`config.mk`:
```
export PLATFORM = ihp-sg13g2
export DESIGN_NAME = round_sched_cu
export DESIGN_NICKNAME = d
export VERILOG_FILES = /design/src/rtl/round_sched_cu.sv
export SDC_FILE = /design/constraint.sdc
export NUM_CORES = 1
export LEC_CHECK = 0
export BUFFER_PORTS_ARGS = -buffer_cell sg13g2_buf_2
export CORE_AREA = 18 18 81 84
export CTS_BUF_LIST = sg13g2_buf_16
export DETAILED_ROUTE_END_ITERATION = 10
export DIE_AREA = 0 0 99 102
export PLACE_DENSITY = 0.75
export SYNTH_ARGS = -nofsm -noshare
export SYNTH_HDL_FRONTEND = slang
export SYNTH_SLANG_ARGS = --single-unit
```
`constraint.sdc`:
```
create_clock -name clk -period 1.5 [get_ports clk]
set_input_delay 0 -clock clk [delete_from_list [all_inputs] [get_ports clk]]
set_output_delay 0 -clock clk [all_outputs]
set_load 0.05 [all_outputs]
```
`src/rtl/round_sched_cu.sv`:
```
// Round-level scheduler: sequences the five permutation stages (theta, rho,
// pi, chi, add_rc) for NUM_ROUNDS rounds over a start/done handshake, and
// drives the round index and the ping-pong buffer select for the datapaths.
module round_sched_cu #(
    parameter int unsigned NUM_ROUNDS = 24
) (
    input  logic       clk,
    input  logic       rst,
    input  logic       start,
    input  logic [4:0] stage_done,
    output logic [4:0] stage_start,
    output logic [4:0] round,
    output logic       buf_sel,
    output logic       busy,
    output logic       done
);

    localparam int unsigned NSTG  = 5;
    localparam int unsigned STG_W = 3;
    localparam int unsigned RND_W = 5;

    localparam logic [STG_W-1:0] LAST_STG = STG_W'(NSTG - 1);
    localparam logic [RND_W-1:0] LAST_RND = RND_W'(NUM_ROUNDS - 1);
    localparam logic [NSTG-1:0]  FIRST_OH = NSTG'(1);

    typedef enum logic [2:0] {
        IDLE    = 3'd0,
        ISSUE   = 3'd1,
        ARM     = 3'd2,
        WAIT    = 3'd3,
        ADVANCE = 3'd4
    } state_t;

    state_t           ps;
    logic [STG_W-1:0] stg;
    logic             act_done;

    // Only the active stage's done flag steers the sequence.
    assign act_done = stage_done[stg];

    // Sequencer with registered Moore outputs, updated alongside the state.
    always_ff @(posedge clk or posedge rst) begin
        if (rst) begin
            ps          <= IDLE;
            stg         <= '0;
            round       <= '0;
            buf_sel     <= 1'b0;
            stage_start <= '0;
            busy        <= 1'b0;
            done        <= 1'b1;
        end else begin
            case (ps)
                IDLE: begin
                    // buf_sel keeps its value so the result stays in bank buf_sel
                    if (start) begin
                        ps          <= ISSUE;
                        stg         <= '0;
                        round       <= '0;
                        stage_start <= FIRST_OH;
                        busy        <= 1'b1;
                        done        <= 1'b0;
                    end
                end
                ISSUE: begin
                    ps          <= ARM;
                    stage_start <= '0;
                end
                ARM: begin
                    // done dropping confirms the stage took the start pulse
                    if (!act_done) begin
                        ps <= WAIT;
                    end
                end
                WAIT: begin
                    if (act_done) begin
                        ps <= ADVANCE;
                    end
                end
                ADVANCE: begin
                    buf_sel <= ~buf_sel;
                    if (stg != LAST_STG) begin
                        ps          <= ISSUE;
                        stg         <= stg + STG_W'(1);
                        stage_start <= FIRST_OH << (stg + STG_W'(1));
                    end else if (round != LAST_RND) begin
                        ps          <= ISSUE;
                        stg         <= '0;
                        round       <= round + RND_W'(1);
                        stage_start <= FIRST_OH;
                    end else begin
                        ps   <= IDLE;
                        busy <= 1'b0;
                        done <= 1'b1;
                    end
                end
                default: begin
                    ps          <= IDLE;
                    stage_start <= '0;
                    busy        <= 1'b0;
                    done        <= 1'b1;
                end
            endcase
        end
    end

endmodule

```
==> impl_metrics.env, run 1 <==
export IMPL_critPathMaxFanout=8
export IMPL_postCtsHoldBufs=0
export IMPL_switchingPower_uw=715
export IMPL_synth_most_common_cell="dfrbpq_1"
export IMPL_io_buffer_count=20
export IMPL_yosys_warnings=1
export IMPL_synth_distinct_cells=26
export IMPL_fp_dieArea_mm2=0.0101
export IMPL_drv_cap=0
export IMPL_placed_area_mm2=0.00214
export IMPL_cts_resized=0
export IMPL_critPathLaunchType="flop"
export IMPL_synthTopCellsByArea="dfrbpq_1 (47%), o21ai_1 (5.9%), a21oi_1 (4.5%)"
export IMPL_path_clk_slew_ns=0.02
export IMPL_syn_num_nets=137
export IMPL_combinationalPowerShare=0.304
export IMPL_ios=21
export IMPL_antenna_found_initial=0
export IMPL_worst_slew_pin_slew_ns=0.291
export IMPL_cts_tree="built"
export IMPL_tns_ns=0
export IMPL_ir_drop_mv=7.10
export IMPL_avgRoutedWirePerCell_um=23.0
export IMPL_worstSetupPathType="flop to flop"
export IMPL_fin_crit_ns=1.18
export IMPL_num_rows=17
export IMPL_wl_mm=3.61
export IMPL_htreeDepth=2
export IMPL_yosysTopAreaCell="dfrbpq_1"
export IMPL_preCtsSetupSlack_ns=0.348
export IMPL_switching_share=0.304
export IMPL_routed_via_density=6.11
export IMPL_grt_overflow=0
export IMPL_synth_cells=129
export IMPL_antenna_cells=0
export IMPL_fill_cells=214
export IMPL_place_congestion=0.476
export IMPL_die_x_um=99
export IMPL_final_setup_viol_count=0
export IMPL_area_growth_pct=18.7
export IMPL_finalHoldViolCount=0
export IMPL_tap_cells=0
export IMPL_p_seq_frac=0.421
export IMPL_finalCritPeriodShare=0.786
export IMPL_cp_arrival_ns=1.20
export IMPL_setup_slack_ns=0.321
export IMPL_fin_area_mm2=0.00237
export IMPL_hpwl_mm=2.81
export IMPL_fmax_ghz=0.848
export IMPL_grt_pass1_wl_mm=5.96
export IMPL_initial_utilization=0.499
export IMPL_grt_pass1_vias=950
export IMPL_yosysSeqAreaShare=0.466
export IMPL_ant_nets=0
export IMPL_nNetsFinal=166
export IMPL_cts_sinks=19
export IMPL_drc_errors=0
export IMPL_cts_setup_buffers=0
export IMPL_skew_ns=0.000646
export IMPL_synth_common_cells="dfrbpq_1 (19), o21ai_1 (13), inv_1 (11)"
export IMPL_relSlewSlack=0.884
export IMPL_p_leak_uw=0.118
export IMPL_rsz0062_at_grt="no"
export IMPL_ys_ff_latch=19
export IMPL_cts_root_buf="buf_16"
export IMPL_numCtsBuffers=5
export IMPL_critPathRequiredTime_ns=1.52
export IMPL_syn_mean_instance_area_um2=15.5
export IMPL_grt_max_degree=9
export IMPL_status="completed"
export IMPL_p_int_uw=1640
export IMPL_hp_class="primary input to flop"
export IMPL_drive_above_1_share=0.172
export IMPL_ys_flop_type="dfrbpq_1"
export IMPL_synth_top_cell_area_share=0.466
export IMPL_core_mm2=0.00401
export IMPL_end_kind="flop"
export IMPL_drt_pass1_iterations=4
export IMPL_drt_initial_drc_count=73
export IMPL_clk_latency_ns=0.13
export IMPL_die_h_um=102
export IMPL_drv_fanout=0
export IMPL_p_per_area_mw_per_mm2=992
export IMPL_grt_usage=0.0548
export IMPL_vias=959
export IMPL_cts_buffer_depth=2
export IMPL_power_share_clock=0.275
export IMPL_netlist_area_mm2=0.00200
export IMPL_drv_slew=0
-- state kept, by name, summed over array words and instances, names as in the netlist --
signal and flops:
buf_sel 1, busy 1, done 1, ps 3, round 5, stage_start 5, stg 3
-- worst max-delay path, stage by stage (launching register included) --
cell and delay [ns]:
dfrbpq_1 0.24, and3_1 0.22, nand4_1 0.30, mux2_1 0.19
a21o_1 0.11
-- cell usage in the layout, fill, tap and decap left out, types with 2 or more instances in the layout --
cell type / Yosys / final
inv_1: 11 / 12
nand2b_1: 5 / 5
and3_1: 2 / 2
nand3_1: 9 / 9
dfrbpq_1: 19 / 19
o21ai_1: 13 / 13
nor2b_1: 4 / 4
buf_1: 4 / 8
or2_1: 2 / 2
mux2_1: 5 / 5
a22oi_1: 7 / 7
a21oi_1: 10 / 10
nor3_1: 3 / 3
buf_16: 1 / 5
nand4_1: 4 / 4
buf_2: 0 / 20
and2_1: 4 / 4
nand2_1: 10 / 10
nor2_1: 8 / 8
-- final timing paths --
| path | cells after the start | start | slack, ns | endpoint |
|---|---|---|---|---|
| max | 4 | round[0] | 0.32 | stage_start[0] |
| min | 3 | start | 0.13 | done |
| max reg2reg | 4 | round[0] | 0.32 | stage_start[0] |
| min reg2reg | 1 | buf_sel | 0.28 | buf_sel |
| max in group asynchronous | 3 | rst | 0.97 | buf_sel |
| min in group asynchronous | 2 | rst | 0.19 | busy |
-- power groups by stage --
stage               registers, µW  clock network, µW  logic [µW]
global route                 1010                679         782
detailed placement            995                  0         714
global placement              987                  0         705
finish                        990                647         716
CTS                           990                657         719
floorplan                    1110                  0         465
-- area by class of cell --
cell class | count | area [µm²] | share of cell area
Sequential cell | 19 | 931 | 0.392
Multi-Input combinational cell | 93 | 911 | 0.384
Timing Repair Buffer | 28 | 240 | 0.101
Clock buffer | 5 | 227 | 0.0956
Inverter | 11 | 59.9 | 0.0252
Clock inverter | 1 | 5.44 | 0.00229
-- routing by layer --
metal	GRT usage	wire [µm]	up-vias
Metal1	-	-	520
Metal2	0.143	2000	425
Metal3	0.0818	1550	14
Metal4	0	65	0
Metal5	0	0	-
-- cell families after synthesis --
kind of cell	count (synthesis)	synth area share
simple gates	56	0.254
compound gates	31	0.149
flops	19	0.466
buf+inv	17	0.0790
mux	5	0.0454
xor+xnor	1	0.00726
-- stage by stage --
step / util / hold slack [ns] / total power, µW / instances
6_report: 0.592 / 0.130 / 2350 / 157
5_1_grt: 0.592 / 0.142 / 2470 / 157
4_1_cts: 0.592 / 0.121 / 2370 / 157
3_5_place_dp: 0.534 / 0.263 / 1710 / 151
3_3_place_gp: 0.534 / 0.259 / 1690 / 151
2_1_floorplan: - / 0.143 / 1580 / 129
Power figures use the tool's default switching activity.
==> run 2: changes to the inputs <==
- clock period: 1.5 -> 1.1 ns (I/O delays scaled with it)
==> run 2 against run 1 <==
  * Combinational power is 39% higher
  * Sequential power is 39% higher
  * Die area is the same
  * Fmax grew 18%
  * Design area up 2.2%
  * Critical path type unchanged
  * Largest cell class unchanged
  * Largest power group unchanged
  * Highest routed layer unchanged
==> impl_metrics.env, run 2 (synthesized netlist as in run 1, its figures left out) <==
export IMPL_avgRoutedWirePerCell_um=22.5
export IMPL_rsz0062_at_grt="no"
export IMPL_area_growth_pct=21.3
export IMPL_worstSetupPathType="flop to flop"
export IMPL_grt_pass1_vias=1035
export IMPL_fill_cells=224
export IMPL_initial_utilization=0.499
export IMPL_hpwl_mm=2.91
export IMPL_num_rows=17
export IMPL_final_cell_mix="buf_2 (21), dfrbpq_1 (15), o21ai_1 (13)"
export IMPL_totalPowerFinal_uw=3260
export IMPL_drv_cap=0
export IMPL_routed_via_density=6.17
export IMPL_drt_initial_drc_count=113
export IMPL_io_buffer_count=20
export IMPL_vias=999
export IMPL_nNetsFinal=171
export IMPL_drt_pass1_iterations=4
export IMPL_final_common_cell="buf_2"
export IMPL_cp_arrival_ns=1.02
export IMPL_combinationalPowerShare=0.305
export IMPL_tap_cells=0
export IMPL_reg_top3="round x5, stage_start x5"
export IMPL_worst_slew_pin_slew_ns=0.241
export IMPL_critPathRequiredTime_ns=1.11
export IMPL_numCtsBuffers=5
export IMPL_finalHoldViolCount=0
export IMPL_grt_usage=0.0561
export IMPL_cts_buffer_depth=2
export IMPL_cts_root_buf="buf_16"
export IMPL_die_x_um=99
export IMPL_switching_share=0.303
export IMPL_grt_overflow=0
export IMPL_p_leak_uw=0.114
export IMPL_postCtsHoldBufs=0
export IMPL_fin_area_mm2=0.00243
export IMPL_fmax_ghz=0.998
export IMPL_p_per_area_mw_per_mm2=1340
export IMPL_ios=21
export IMPL_status="completed"
export IMPL_wl_mm=3.65
export IMPL_die_h_um=102
export IMPL_antenna_cells=0
export IMPL_tns_ns=0
export IMPL_finalNonFillerCells=162
export IMPL_grt_pass1_wl_mm=6.18
export IMPL_drc_errors=0
export IMPL_relSlewSlack=0.904
export IMPL_drive_above_1_share=0.204
export IMPL_grt_max_degree=9
export IMPL_final_setup_viol_count=0
export IMPL_skew_ns=0.00105
export IMPL_finalCritPeriodShare=0.911
export IMPL_clk_latency_ns=0.13
export IMPL_fp_dieArea_mm2=0.0101
export IMPL_antenna_found_initial=0
export IMPL_multiInputGateArea_um2=911
export IMPL_fin_crit_ns=1.00
export IMPL_p_int_uw=2270
export IMPL_path_clk_slew_ns=0.02
export IMPL_drv_slew=0
export IMPL_critPathLaunchType="flop"
export IMPL_end_kind="flop"
export IMPL_placed_area_mm2=0.00218
export IMPL_place_congestion=0.490
export IMPL_critPathMaxFanout=8
export IMPL_core_mm2=0.00401
export IMPL_power_share_clock=0.272
export IMPL_p_seq_frac=0.423
export IMPL_placed_cells=155
export IMPL_ant_nets=0
export IMPL_ir_drop_mv=30.8
export IMPL_cts_sinks=19
export IMPL_drv_fanout=0
export IMPL_htreeDepth=2
export IMPL_hp_class="primary input to asynchronous set/reset pin"
export IMPL_regArea_um2=938
export IMPL_switchingPower_uw=987
export IMPL_cts_tree="built"
[run 2: power by group through the flow]
stage | Clock, µW | Sequential (µW) | Combinational [µW]
2_1_floorplan | 0 | 1530 | 633
3_3_place_gp | 0 | 1370 | 947
3_5_place_dp | 0 | 1380 | 967
4_1_cts | 900 | 1380 | 970
5_1_grt | 935 | 1410 | 1100
6_report | 887 | 1380 | 996
[run 2: final cells by class]
type | instances | area share
clock buffer | 5 | 0.0935
clock inverter | 1 | 0.00224
inverter | 11 | 0.0247
multi-input combinational | 93 | 0.375
sequential | 19 | 0.387
timing repair buffer | 33 | 0.117
[run 2: repair_timing]
action | in CTS | in global routing
resized for setup | 0 | 1
setup buffers | 0 | 1
setup endpoints to repair | 0 | 3
[run 2: final timing paths]
kind / from / to / slack [ns] / cells after the start
hold / removal: rst / stage_start[0] / 0.14 / 2
min in group clk: start / done / 0.14 / 3
max in group asynchronous: rst / stg[1] / 0.66 / 3
setup / recovery: round[0] / ps[0] / 0.1 / 5
setup reg to reg: round[0] / ps[0] / 0.1 / 5
hold reg to reg: buf_sel / buf_sel / 0.28 / 1
[run 2: metal layers]
metal / GRT usage / wire length, µm / part of all wire / vias up
Metal5: 0 / 0 / 0 / -
Metal3: 0.0821 / 1590 / 0.44 / 27
Metal1: - / - / - / 530
Metal4: 0.00188 / 151 / 0.041 / 0
Metal2: 0.147 / 1900 / 0.52 / 442
[run 2: critical path, stage by stage, from the launching register on]
cell	delay, ns
dfrbpq_2	0.21
and3_1	0.20
nand4_1	0.17
buf_1	0.14
a22oi_1	0.10
nand2_1	0.07
[run 2: stage by stage]
step / utilization / hold slack [ns] / worst slack, ns
global placement: 0.543 / 0.259 / 0.127
floorplan: - / 0.143 / 0.00938
finish: 0.605 / 0.137 / 0.0976
global route: 0.605 / 0.157 / 0.00309
detailed placement: 0.543 / 0.276 / 0.103
CTS: 0.601 / 0.134 / 0.0866
==> run 3: changes to the inputs <==
- clock period: 1.1 -> 1.22 ns (I/O delays scaled with it)
==> run 3 against run 2 <==
  * Clock power down 9.4%
  * Sequential cell count unchanged
  * Via count up 0.80%
  * Fmax down 8.5%
  * Setup slack better by 0.026 ns
  * Critical path type unchanged
  * Critical endpoint unchanged
  * Largest cell class unchanged
==> impl_metrics.env, run 3 (synthesized netlist as in run 1, its figures left out) <==
export IMPL_status="completed"
export IMPL_initial_utilization=0.499
export IMPL_whs_path_depth=3
export IMPL_critPathMaxFanout=8
export IMPL_grt_overflow=0
export IMPL_critPathLaunchType="flop"
export IMPL_clk_latency_ns=0.13
export IMPL_wl_metal2_mm=2.14
export IMPL_cts_tree="built"
export IMPL_die_x_um=99
export IMPL_grt_usage=0.0604
export IMPL_fin_area_mm2=0.00239
export IMPL_cp_depth=5
export IMPL_p_per_area_mw_per_mm2=1230
export IMPL_drv_slew=0
export IMPL_reg_top3="round x5, stage_start x5"
export IMPL_r2r_start="round[0]"
export IMPL_cp_top_family="simple AND/OR/NAND/NOR gates"
export IMPL_nNetsFinal=168
export IMPL_place_congestion=0.476
export IMPL_finalCritPeriodShare=0.898
export IMPL_path_cells="and3_1, nand4_1, buf_1, a22oi_1, nand2_1"
export IMPL_ios=21
export IMPL_skew_ns=0.00115
export IMPL_numCtsBuffers=5
export IMPL_tns_ns=0
export IMPL_routed_via_density=6.33
export IMPL_end_kind="flop"
export IMPL_num_rows=17
export IMPL_drc_errors=0
export IMPL_htreeDepth=2
export IMPL_multiInputGateArea_um2=911
export IMPL_regArea_um2=931
export IMPL_critical_path_slowest_cell="dfrbpq_1"
export IMPL_io_buffer_count=20
export IMPL_fp_dieArea_mm2=0.0101
export IMPL_reg2reg_depth=5
export IMPL_drv_fanout=0
export IMPL_hp_class="primary input to flop"
export IMPL_wl_mm=3.97
export IMPL_drt_initial_drc_count=102
export IMPL_cts_setup_buffers=0
export IMPL_wl_metal4_um=160
export IMPL_postCtsHoldBufs=0
export IMPL_p_leak_uw=0.113
export IMPL_cts_buffer_depth=2
export IMPL_drt_pass1_iterations=4
export IMPL_rsz0062_at_grt="no"
export IMPL_tap_cells=0
export IMPL_cp_arrival_ns=1.11
export IMPL_reg2reg_slack_ns=0.12
export IMPL_grt_max_degree=9
export IMPL_path_clk_slew_ns=0.02
export IMPL_final_common_cell="buf_2"
export IMPL_timing_critical_path_buf_inv=1
export IMPL_grt_pass1_vias=1006
export IMPL_fin_crit_ns=1.10
export IMPL_fmax_ghz=0.912
export IMPL_ir_drop_mv=5.96
export IMPL_avgRoutedWirePerCell_um=25.0
export IMPL_worst_slew_pin_slew_ns=0.243
export IMPL_die_h_um=102
export IMPL_area_growth_pct=19.4
export IMPL_crit_end="ps[0]"
export IMPL_cts_root_buf="buf_16"
export IMPL_antenna_cells=0
export IMPL_cts_resized=0
export IMPL_wl_metal3_mm=1.67
export IMPL_timing_critical_path_from="round[0]"
export IMPL_grt_pass1_wl_mm=6.44
export IMPL_cts_sinks=19
export IMPL_drive_above_1_share=0.170
export IMPL_ant_nets=0
export IMPL_critPathRequiredTime_ns=1.23
export IMPL_final_cell_mix="buf_2 (20), dfrbpq_1 (19), o21ai_1 (13)"
export IMPL_finalHoldViolCount=0
export IMPL_fill_cells=232
export IMPL_relSlewSlack=0.903
export IMPL_r2r_end="ps[0]"
export IMPL_worstSetupPathType="flop to flop"
export IMPL_hpwl_mm=2.99
export IMPL_drv_cap=0
export IMPL_antenna_found_initial=0
export IMPL_final_setup_viol_count=0
export IMPL_vias=1007
export IMPL_placed_area_mm2=0.00216
export IMPL_max_stage_delay_ns=0.24
export IMPL_highest_layer="Metal4"
export IMPL_core_mm2=0.00401
==> run 3: cell count changes in the layout (fill, tap and decap cells not counted), sizes merged <==
cell	before	now
buf	38	35
==> run 3: layer usage <==
| metal | vias to the layer above | track usage |
|---|---|---|
| Metal4 | 0 | 0 |
| Metal1 | 529 | - |
| Metal2 | 451 | 0.164 |
| Metal5 | - | 0 |
| Metal3 | 27 | 0.0855 |
==> run 3: worst reg2reg max path, delay by kind of cell, from the launching register on <==
| kind | cells | stage delay (ns) |
|---|---|---|
| AOI/OAI and AO/OA | 1 | 0.10 |
| and+or+nand+nor | 3 | 0.49 |
| DFF | 1 | 0.24 |
| buffers and inverters | 1 | 0.15 |
==> run 3: layout make-up <==
type	instances	share of cell area
inverter	11	0.0251
clock inverter	1	0.00228
sequential	19	0.390
timing repair buffer	30	0.106
clock buffer	5	0.0950
multi-input combinational	93	0.381
==> run 3: how the worst min path moves through the flow <==
stage          start  endpoint
5_1_grt        start      busy
6_report       start      busy
2_1_floorplan  start      done
3_3_place_gp   start      done
3_5_place_dp   start      busy
4_1_cts        start      busy
==> run 3: per-stage QoR <==
stage | hold WS, ns | std cells | utilization | worst slack, ns | power, µW
floorplan | 0.143 | 129 | - | 0.00517 | 1940
global placement | 0.262 | 153 | 0.538 | 0.221 | 2090
detailed placement | 0.271 | 153 | 0.538 | 0.150 | 2120
CTS | 0.134 | 159 | 0.595 | 0.137 | 2940
global route | 0.157 | 159 | 0.595 | 0.0329 | 3080
finish | 0.150 | 159 | 0.595 | 0.124 | 2930
==> run 3: power breakdown <==
| part | switching, µW | internal, µW |
|---|---|---|
| Combinational | 577 | 312 |
| Clock | 206 | 598 |
| Sequential | 126 | 1110 |
